File: config.mk
export PLATFORM = ihp-sg13g2
export DESIGN_NAME = fft_twiddle_sequencer
export DESIGN_NICKNAME = d
export VERILOG_FILES = /design/src/rtl/fft_pkg.sv /design/src/rtl/fft_twiddle_sequencer.sv
export SDC_FILE = /design/constraint.sdc
export NUM_CORES = 1
export LEC_CHECK = 0
export BUFFER_PORTS_ARGS = -buffer_cell sg13g2_buf_2
export CORE_AREA = 20 20 83 86
export DETAILED_ROUTE_END_ITERATION = 6
export DIE_AREA = 0 0 103 106
export REMOVE_ABC_BUFFERS = 1
export SLEW_MARGIN = 20
export SYNTH_ARGS = -nofsm -noshare
export SYNTH_HDL_FRONTEND = slang
export SYNTH_SLANG_ARGS = --single-unit
File: constraint.sdc
create_clock -name clk -period 0.9 [get_ports clk]
set_clock_uncertainty 0.2 [all_clocks]
set_input_delay 0.09 -clock clk [delete_from_list [all_inputs] [get_ports clk]]
set_output_delay 0.09 -clock clk [all_outputs]
set_load 0.01 [all_outputs]
File: src/rtl/fft_pkg.sv
// Shared constants for the SDF FFT datapath.
// Frame defaults and constant-multiplier address encodings.
package fft_pkg;

  localparam int FFT_NFFT   = 64;
  localparam int FFT_DELAY  = 4;
  localparam int DATA_WIDTH = 16;
  localparam int TW_AW      = 6;

  localparam logic [TW_AW-1:0] TW_W0   = 6'd0;
  localparam logic [TW_AW-1:0] TW_W8_1 = 6'd1;
  localparam logic [TW_AW-1:0] TW_W8_2 = 6'd2;
  localparam logic [TW_AW-1:0] TW_W8_3 = 6'd3;

endpackage

File: src/rtl/fft_twiddle_sequencer.sv
// Control sequencer for one SDF radix-2 stage.
// Drives butterfly enable, twiddle address and output framing.
module fft_twiddle_sequencer
  import fft_pkg::*;
#(
  parameter int NFFT  = FFT_NFFT,
  parameter int DELAY = FFT_DELAY
) (
  input  logic       clk,
  input  logic       rst,
  input  logic       in_valid,
  input  logic       in_sop,
  output logic       bf_en,
  output logic [5:0] tw_addr,
  output logic       out_valid,
  output logic       out_sop,
  output logic       sop_err
);

  localparam int LD = $clog2(DELAY);
  localparam int SH = 2 - LD;

  localparam logic [5:0] CNT_LAST = 6'(NFFT - 1);
  localparam logic [5:0] CNT_FILL = 6'(DELAY - 1);
  localparam logic [5:0] CNT_SOP  = 6'(DELAY);
  localparam logic [LD:0] JOFF    = (LD+1)'(DELAY);

  logic [5:0]  cnt;
  logic [5:0]  cnt_acc;
  logic [5:0]  cnt_nxt;
  logic        primed;
  logic        primed_now;
  logic        sop_acc;
  logic        realign;
  logic [LD:0] j_lo;
  logic [5:0]  tw_nxt;

  // Accepted-sample index, realignment and next twiddle address.
  always_comb begin
    sop_acc    = in_valid & in_sop;
    realign    = sop_acc & (cnt != '0);
    cnt_acc    = sop_acc ? '0 : cnt;
    cnt_nxt    = (cnt_acc == CNT_LAST) ? '0
                                       : cnt_acc + 6'd1;
    primed_now = primed & ~realign;
    j_lo       = cnt_acc[LD:0] - JOFF;
    tw_nxt     = TW_W0;
    if (j_lo[LD])
      tw_nxt = 6'(j_lo[LD-1:0]) << SH;
  end

  // Input counter and priming state advance per accepted sample.
  always_ff @(posedge clk or negedge rst) begin
    if (!rst) begin
      cnt    <= '0;
      primed <= 1'b0;
    end else if (in_valid) begin
      cnt    <= cnt_nxt;
      primed <= primed_now | (cnt_acc == CNT_FILL);
    end
  end

  // Butterfly phase and twiddle address hold across input gaps.
  always_ff @(posedge clk or negedge rst) begin
    if (!rst) begin
      bf_en   <= 1'b0;
      tw_addr <= TW_W0;
    end else if (in_valid) begin
      bf_en   <= cnt_acc[LD];
      tw_addr <= tw_nxt;
    end
  end

  // Output framing aligned with the multiplier product register.
  always_ff @(posedge clk or negedge rst) begin
    if (!rst) begin
      out_valid <= 1'b0;
      out_sop   <= 1'b0;
    end else begin
      out_valid <= in_valid & primed_now;
      out_sop   <= in_valid & primed_now &
                   (cnt_acc == CNT_SOP);
    end
  end

  // Sticky misaligned-sop flag, cleared only by reset.
  always_ff @(posedge clk or negedge rst) begin
    if (!rst)
      sop_err <= 1'b0;
    else if (realign)
      sop_err <= 1'b1;
  end

endmodule

==> impl_metrics.py, run 1 <==
metrics = {
    "clocking": {
        "clockBufferDepth": 2,
        "cts_buffers": 3,
        "clk_pin_slew_ns": 0.09,
        "clock_latency_ns": 0.18,
        "cts.sinks": 13,
        "cts_tree": "built",
        "holdBufCountCts": 2,
        "clock-root-buffer": "buf_2",
        "cts.htree.levels": 1,
    },
    "timing": {
        "layout_setup_ws_ns": -0.04157,
        "grt_setup_unrepaired": "true",
        "drv_slew": 0,
        "fin_crit_sh_pct": 104.6,
        "finalSetupViolations": 6,
        "hold_viol_final": 3,
        "tightest_slew_ns": 0.1467,
        "max_freq_mhz": 1062,
        "slew_headroom_pct": 94.15,
        "fanout_violations": 0,
        "fin_hold_ws_ns": -0.06503,
        "finalCriticalPeriod_ns": 0.9416,
    },
    "floorplanning": {
        "core_um2": 3774,
        "die-width_um": 103,
        "tap_cells": 0,
        "die-area_um2": 10920,
        "row_count": 16,
        "start_util_pct": 32.31,
        "io_pins": 14,
        "chipHeight_um": 106,
    },
    "global_routing": {
        "antenna_found_initial": 0,
        "grt_pass1_wl_um": 3592,
        "grt_start_max_net_pins": 9,
        "grt_pass1_vias": 569,
        "use_metal3_pct": 4.575,
        "grtUsagemetal4_pct": 0,
        "busiest_layer": "Metal2",
        "grt_use_total_pct": 3.140,
        "grt_use_metal2_pct": 8.598,
        "overflow": 0,
    },
    "routing": {
        "wl_metal3_um": 933,
        "wl_metal4_um": 32,
        "ant_nets": 0,
        "drc": 0,
        "viasPerCell": 5.657,
        "wl_per_cell_um": 22.57,
        "metal2Wirelength_um": 1268,
        "drt-initial-drc-count": 44,
        "routed_wirelength_um": 2234,
        "route.vias.total": 560,
        "dr.pass1.iters": 4,
    },
    "pwr": {
        "p_total_mw": 1.466,
        "ir_drop_mv": 4.304,
        "p_per_area_nw_per_um2": 984.4,
        "leakage_nw": 150.3,
    },
    "logic_synthesis": {
        "synth_most_common_cell": "dfrbpq_1",
        "ys_ff_latch": 13,
        "syn_area_per_cell_um2": 17.17,
        "yosys.area.top_type": "dfrbpq_1",
        "synth_cells": 71,
        "ys_warn_count": 1,
        "synth_common_cells": "13 x dfrbpq_1, 8 x nand2_1, 7 x o21ai_1",
        "synthTopCellsByArea": "dfrbpq_1 52%, o21ai_1 5.2%, nand2_1 4.8%, nand3_1 4.5%, buf_8 3.9%",
        "yosys.area.top_type_share_pct": 52.24,
        "yosysUniqueCellTypes": 25,
        "syn_area_um2": 1219,
        "seq_area_frac_synth_pct": 52.24,
        "synthFlopType": "dfrbpq_1",
    },
    "place": {
        "place_area_um2": 1359,
        "port_buffers": 9,
        "gp_congestion": 0.5010,
        "dp_hpwl_um": 1620,
    },
    "worst_setup_path": {
        "cp-end-kind": "flip-flop",
        "r2r-start": "cnt[0]",
        "cp_data_required_time_ns": 0.77,
        "worstPathArrival_ns": 0.82,
        "critical_path.max_fanout": 7,
        "cp-start-kind": "flip-flop",
        "r2r_slack_ns": -0.04,
        "crit_type": "reg2reg",
        "crit_start": "cnt[0]",
    },
    "layout": {
        "fin_area_um2": 1490,
        "drive_gt1_share_pct": 30.30,
        "finalNetCount": 104,
        "n_antenna_cell": 0,
        "areaGrowthSynthToFinish_pct": 22.17,
    },
    "flow_run": {
        "maxCapViolCount": 0,
    },
    "hold_path": {
        "min_path_type": "in2reg",
        "min_from": "in_valid",
    },
    "status": {
        "violations": "negative hold slack, negative setup slack",
        "status": "finished, violations left",
    },
}
-- cell usage in the layout (no fill, tap or decap), types with 3 or more instances in the layout --
cell type,synthesis,routed
buf_2,1,18
nor2b_1,4,3
dfrbpq_2,0,5
a21o_1,3,3
nand2_1,8,8
dfrbpq_1,13,8
o21ai_1,7,7
nand3_1,6,6
tielo,1,4
buf_1,4,9
inv_1,4,5
-- final timing paths --
path,endpoint,cells after the start
hold reg to reg,sop_err,1
max in group asynchronous,out_sop,3
min in group asynchronous,cnt[1],2
setup reg to reg,cnt[4],3
setup / recovery,cnt[4],3
hold / removal,cnt[0],3
-- what timing repair did --
action,in CTS,in global routing
endpoints found under the setup margin,9,10
pin swaps,11,5
endpoints found under the hold margin,10,3
gates resized for setup,7,6
setup buffers,3,0
-- registers in the layout, indices dropped and copies added (netlist names) --
| register | flops |
|---|---|
| out_valid | 1 |
| sop_err | 1 |
| tw_addr | 2 |
| cnt | 6 |
| bf_en | 1 |
| primed | 1 |
| out_sop | 1 |
-- critical path, stage by stage, from the launching register on --
cell	delay, ns
dfrbpq_2	0.24
and4_2	0.21
and3_1	0.12
a21o_1	0.07
-- power by group --
group          switching [mW]  total (mW)  internal [mW]
Combinational           0.142       0.323          0.181
Sequential             0.0492       0.949          0.900
Clock                   0.123       0.194         0.0706
Total                   0.315        1.47           1.15
-- stage by stage --
stage	setup TNS (ns)	std cells	hold slack, ns	setup WS (ns)	util, %
after CTS	-0.1197	99	-0.06708	-0.02852	38.65
after global routing	-0.4926	99	-0.04869	-0.08697	39.47
after floorplan	-0.1260	67	-0.02902	-0.05677	-
after detailed placement	-0.1794	90	0.08154	-0.05344	36.01
final	-0.1649	99	-0.06503	-0.04157	39.47
after global placement	-0.1266	90	0.07398	-0.04077	36.01
-- cells by family (layout without fill, tap and decap cells) --
kind of cell           Yosys count  after routing  synth area share (%)
and+or+nand+nor                 30             30                 23.66
buffers and inverters           11             36                 8.780
other                            1              4                0.5953
muxes                            2              2                 3.125
AOI/OAI and AO/OA               14             14                 11.60
DFF                             13             13                 52.24
-- final cells by class --
class,instances,area [um^2]
Clock buffer,3,27.22
Clock inverter,1,5.443
Fill cell,237,2284
Inverter,4,21.77
Multi-Input combinational cell,46,479.0
Sequential cell,13,645.9
Tie cell,4,29.03
Timing Repair Buffer,28,281.2
-- layer usage --
layer   vias to the layer above  part of all wire [%]
Metal2                      249                    57
Metal3                       10                    42
Metal1                      301                     -
Metal5                        -                     0
Metal4                        0                   1.4
Power figures use the tool's default switching activity.
==> run 2, diff against run 1 <==
==> constraint.sdc (replaced) <==
create_clock -name clk -period 0.9 [get_ports clk]
set_clock_uncertainty 0.2 [all_clocks]
set_input_delay 0 -clock clk [delete_from_list [all_inputs] [get_ports clk]]
set_output_delay 0 -clock clk [all_outputs]
set_load 0.01 [all_outputs]
==> run 2 against run 1 <==
Against the previous run:
- the flow still finishes with violations (negative hold slack, negative setup slack)
- critical path depth is 1 higher
- sequential cell count unchanged
- non-clock buffer count grew 1
- count of clock-buffer cells in the layout did not move
- first-iteration DRC count down 2.3%
- critical path type unchanged
- largest cell class unchanged
==> impl_metrics.py, run 2 (synthesis gave the netlist of run 1 again) <==
metrics = {
    "clocking": {
        "cts_tree": "built",
        "clk_pin_slew_ns": 0.07,
        "clock_latency_ns": 0.17,
        "clockBufferDepth": 2,
        "cts_buffers": 3,
        "cts.sinks": 13,
        "holdBufCountCts": 4,
        "clock-root-buffer": "buf_2",
        "cts.htree.levels": 1,
    },
    "layout": {
        "largestRegisters": "cnt x6, tw_addr x2",
        "n_antenna_cell": 0,
        "top_register": "cnt",
        "drive_gt1_share_pct": 26.00,
        "stdcell_count": 100,
        "largest_reg_flops": 6,
        "finalNetCount": 105,
        "layout_common_cells": "13 x buf_2, 13 x buf_1, 8 x nand2_1, 8 x dfrbpq_1, 7 x o21ai_1",
        "areaGrowthSynthToFinish_pct": 23.21,
    },
    "worst_setup_path": {
        "reg2reg_to": "primed",
        "cp-start-kind": "flip-flop",
        "r2r-start": "cnt[2]",
        "crit_cells": 4,
        "path_buf_inv": 1,
        "critPathSlowestCell": "dfrbpq_2",
        "cp_data_required_time_ns": 0.76,
        "worstPathArrival_ns": 0.82,
        "worst_path_most_repeated_cell": "nand3_1",
        "reg2regPathDepth": 4,
        "crit_start": "cnt[2]",
        "worstSetupEndpoint": "primed",
        "r2r_slack_ns": -0.06,
        "cp_top_family": "simple AND/OR/NAND/NOR gates",
        "path_cells": "nor4_2 > buf_1 > nand3_1 > nand3_1",
        "cp-end-kind": "flip-flop",
        "critical_path.max_fanout": 4,
        "cpPeakStageDelay_ns": 0.23,
        "crit_type": "reg2reg",
    },
    "routing": {
        "dr.pass1.iters": 4,
        "route.vias.total": 558,
        "viasPerCell": 5.580,
        "ant_nets": 0,
        "wl_metal3_um": 938,
        "drt-initial-drc-count": 43,
        "metal2Wirelength_um": 1334,
        "wl_metal4_um": 13,
        "wl_per_cell_um": 22.85,
        "routed_wirelength_um": 2285,
        "drc": 0,
    },
    "floorplanning": {
        "row_count": 16,
        "die-width_um": 103,
        "chipHeight_um": 106,
        "start_util_pct": 32.31,
        "core_um2": 3774,
        "tap_cells": 0,
        "die-area_um2": 10920,
        "io_pins": 14,
    },
    "timing": {
        "fin_crit_sh_pct": 106.9,
        "layout_setup_ws_ns": -0.06200,
        "slew_headroom_pct": 93.55,
        "grt_setup_unrepaired": "true",
        "fanout_violations": 0,
        "hold_viol_final": 11,
        "finalSetupViolations": 7,
        "finalCriticalPeriod_ns": 0.9620,
        "drv_slew": 0,
        "max_freq_mhz": 1040,
        "tightest_slew_ns": 0.1616,
        "fin_hold_ws_ns": -0.1773,
    },
    "global_routing": {
        "grt_use_total_pct": 3.102,
        "grt_pass1_wl_um": 3607,
        "grt_pass1_vias": 575,
        "overflow": 0,
        "antenna_found_initial": 0,
        "grt_start_max_net_pins": 9,
    },
    "place": {
        "port_buffers": 9,
        "dp_hpwl_um": 1633,
        "dp.cells": 90,
        "gp_congestion": 0.5005,
    },
    "hold_path": {
        "min_path_type": "in2reg",
    },
    "status": {
        "violations": "negative hold slack, negative setup slack",
        "status": "finished, violations left",
    },
    "pwr": {
        "ir_drop_mv": 5.368,
        "leakage_nw": 149.0,
        "p_per_area_nw_per_um2": 984.7,
    },
    "flow_run": {
        "maxCapViolCount": 0,
    },
}
## run 2: how the worst min path moves through the flow
stage,cells after the start,end,startpoint,slack [ns]
2_1_floorplan,1,cnt[1],in_sop,-0.12
3_3_place_gp,2,cnt[3],in_sop,0.02
5_1_grt,2,cnt[3],in_sop,-0.16
4_1_cts,2,cnt[3],in_sop,-0.18
6_report,2,cnt[3],in_sop,-0.18
3_5_place_dp,2,cnt[3],in_sop,0.02
## run 2: worst reg2reg max path, stage by stage, from the launching register on
cell and delay (ns):
dfrbpq_2 0.23, nor4_2 0.17, buf_1 0.12, nand3_1 0.08
nand3_1 0.05
## run 2: area by class of cell
cell class / instances / area, um^2
clock inverter: 1 / 5.443
fill: 242 / 2272
inverter: 4 / 21.77
timing repair buffer: 29 / 295.7
sequential: 13 / 645.9
multi-input combinational: 46 / 477.2
tie: 4 / 29.03
clock buffer: 3 / 27.22
## run 2: repair_timing
item / 4_1_cts / 5_1_grt
setup endpoints to repair: 8 / 11
hold endpoints to repair: 19 / 10
resized for setup: 8 / 3
pin swaps: 11 / 8
setup buffers: 2 / 1
## run 2: per-layer routing
metal,GRT usage [%],up-vias,part of all wire [%]
Metal1,-,304,-
Metal2,9.011,250,58
Metal3,4.147,4,41
Metal4,0,0,0.57
Metal5,0,-,0
## run 2: metrics by stage
step / power, mW / worst slack, ns / utilization (%) / setup TNS, ns / area, um^2
after global routing: 1.539 / -0.1065 / 39.81 / -0.5868 / 1502
after detailed placement: 1.224 / -0.05446 / 35.72 / -0.1800 / 1348
final: 1.479 / -0.06200 / 39.81 / -0.2384 / 1502
after floorplan: 1.096 / -0.05677 / - / -0.1260 / 1156
after global placement: 1.214 / -0.04167 / 35.72 / -0.1270 / 1348
after CTS: 1.437 / -0.02392 / 39.13 / -0.08774 / 1477
## run 2: power breakdown
part           total [mW]  switching, mW  internal (mW)
clock network       0.187          0.116         0.0704
registers           0.957         0.0553          0.901
logic               0.336          0.149          0.187
==> run 3, diff against run 2 <==
Settings changed: CORE_AREA 20 20 83 86 to 25 25 88 91, DIE_AREA 0 0 103 106 to 0 0 113 116, SKIP_CTS_REPAIR_TIMING from default to 1.
==> run 3 against run 2 <==
Against the previous run:
- the run still ends with negative hold slack, negative setup slack unresolved
- highest routed layer unchanged
- utilization down 1.7 points
- power decreased by 0.84%
- cell count grew 1.0%
- largest power group unchanged
- critical endpoint unchanged
- die area up 20%
- count of clock-buffer cells in the layout did not move
- final area up 1.8%
- critical path depth unchanged
- fmax increased by 0.59%
- setup slack improved by 0.0056 ns
==> impl_metrics.py, run 3 (synthesis gave the netlist of run 1 again) <==
metrics = {
    "layout": {
        "layout_common_cells": "18 x buf_2, 9 x buf_1, 7 x o21ai_1, 7 x dfrbpq_1",
        "fill_cells": 253,
        "fin_util_pct": 38.14,
        "finalNetCount": 106,
        "regArea_um2": 647.7,
        "drive_gt1_share_pct": 34.65,
        "stdcell_count": 101,
        "largest_reg_flops": 6,
        "fin_area_um2": 1530,
        "top_register": "cnt",
        "areaGrowthSynthToFinish_pct": 25.45,
        "layout_commonest_cell": "buf_2",
        "n_antenna_cell": 0,
        "multiInputGateArea_um2": 493.5,
        "largestRegisters": "cnt x6, tw_addr x2",
    },
    "worst_setup_path": {
        "reg2regPathDepth": 4,
        "cp_data_required_time_ns": 0.76,
        "reg2reg_to": "primed",
        "cp-start-kind": "flip-flop",
        "critical_path.max_fanout": 2,
        "cp-end-kind": "flip-flop",
        "worstPathArrival_ns": 0.82,
        "crit_type": "reg2reg",
        "r2r-start": "cnt[4]",
        "r2r_slack_ns": -0.06,
    },
    "place": {
        "place_area_um2": 1352,
        "gp_congestion": 0.5035,
        "dp.cells": 91,
        "port_buffers": 9,
        "dp_hpwl_um": 1781,
    },
    "hold_path": {
        "holdPathEnd": "cnt[3]",
        "min_path_type": "in2reg",
        "hold_depth": 2,
        "min_from": "in_sop",
    },
    "flow_run": {
        "maxCapViolCount": 0,
    },
    "timing": {
        "grt_setup_unrepaired": "true",
        "layout_setup_ws_ns": -0.05635,
        "fin_hold_ws_ns": -0.1745,
        "hold_viol_final": 13,
        "fin_crit_sh_pct": 106.3,
        "finalSetupViolations": 7,
        "tightest_slew_ns": 0.1411,
        "drv_slew": 0,
        "max_freq_mhz": 1046,
        "finalCriticalPeriod_ns": 0.9564,
        "fanout_violations": 0,
        "slew_headroom_pct": 94.37,
    },
    "routing": {
        "dr.pass1.iters": 3,
        "ant_nets": 0,
        "routed_wirelength_um": 2303,
        "drt-initial-drc-count": 94,
        "viasPerCell": 5.683,
        "wl_per_cell_um": 22.80,
        "route.vias.total": 574,
        "drc": 0,
    },
    "pwr": {
        "leakage_nw": 163.7,
        "ir_drop_mv": 2.321,
        "p_per_area_nw_per_um2": 959.0,
    },
    "clocking": {
        "clk_pin_slew_ns": 0.08,
        "clock_latency_ns": 0.18,
        "cts_tree": "built",
        "clockBufferDepth": 2,
        "clock-root-buffer": "buf_2",
        "cts.sinks": 13,
        "cts_buffers": 3,
        "cts.htree.levels": 1,
    },
    "floorplanning": {
        "row_count": 17,
        "io_pins": 14,
        "chipHeight_um": 116,
        "start_util_pct": 30.41,
        "die-width_um": 113,
        "tap_cells": 0,
        "die-area_um2": 13110,
        "core_um2": 4010,
    },
    "global_routing": {
        "antenna_found_initial": 0,
        "grt_start_max_net_pins": 9,
        "grt_pass1_vias": 557,
        "grt_use_total_pct": 2.387,
        "overflow": 0,
        "grt_pass1_wl_um": 3434,
    },
    "status": {
        "violations": "negative hold slack, negative setup slack",
        "status": "finished, violations left",
    },
}
run 3: cell types whose count changed in the layout (fill, tap and decap cells not counted), moves of 2 or more:
cell	previous run	this run
buf_1	13	9
nand2_1	8	6
nand2_2	0	2
buf_2	13	18
run 3: worst max-delay path, stage by stage, from the launching register on:
cell and delay, ns:
dfrbpq_2 0.21, nor4_2 0.16, buf_2 0.12, nand3_1 0.09
nand3_1 0.06
run 3: layer usage:
metal	vias up	share of wire, %	GRT usage (%)	wire length [um]
Metal1	305	-	-	-
Metal2	259	54	6.188	1241
Metal3	10	44	3.611	1016
Metal4	0	2.0	0	45
Metal5	-	0	0	0
run 3: per-stage QoR:
step	worst slack [ns]	power (mW)	setup TNS, ns
2_1_floorplan	-0.05677	1.096	-0.1260
3_3_place_gp	-0.02962	1.213	-0.09570
3_5_place_dp	-0.09460	1.225	-0.2848
4_1_cts	-0.1162	1.409	-0.4818
5_1_grt	-0.09015	1.535	-0.5219
6_report	-0.05635	1.467	-0.2018
run 3: where the power goes:
| group | total, mW | internal [mW] | switching, mW |
|---|---|---|---|
| sequential | 0.946 | 0.900 | 0.0460 |
| combinational | 0.325 | 0.176 | 0.149 |
| clock | 0.196 | 0.0706 | 0.125 |
run 3: worst max path at each step:
stage,start,to,slack (ns),cells after the start
2_1_floorplan,cnt[1],cnt[4],-0.06,3
3_3_place_gp,cnt[0],cnt[4],-0.03,3
3_5_place_dp,cnt[0],cnt[1],-0.09,4
4_1_cts,cnt[0],cnt[1],-0.12,4
5_1_grt,cnt[4],primed,-0.09,4
6_report,cnt[4],primed,-0.06,4
run 3: layout make-up:
| class | count | share of cell area, % |
|---|---|---|
| clock buffers | 3 | 1.779 |
| clock inverters | 1 | 0.3559 |
| inverters | 4 | 1.423 |
| multi-input cells | 46 | 32.27 |
| flip-flops and latches | 13 | 42.35 |
| tie cells | 4 | 1.898 |
| repair buffers | 30 | 19.93 |
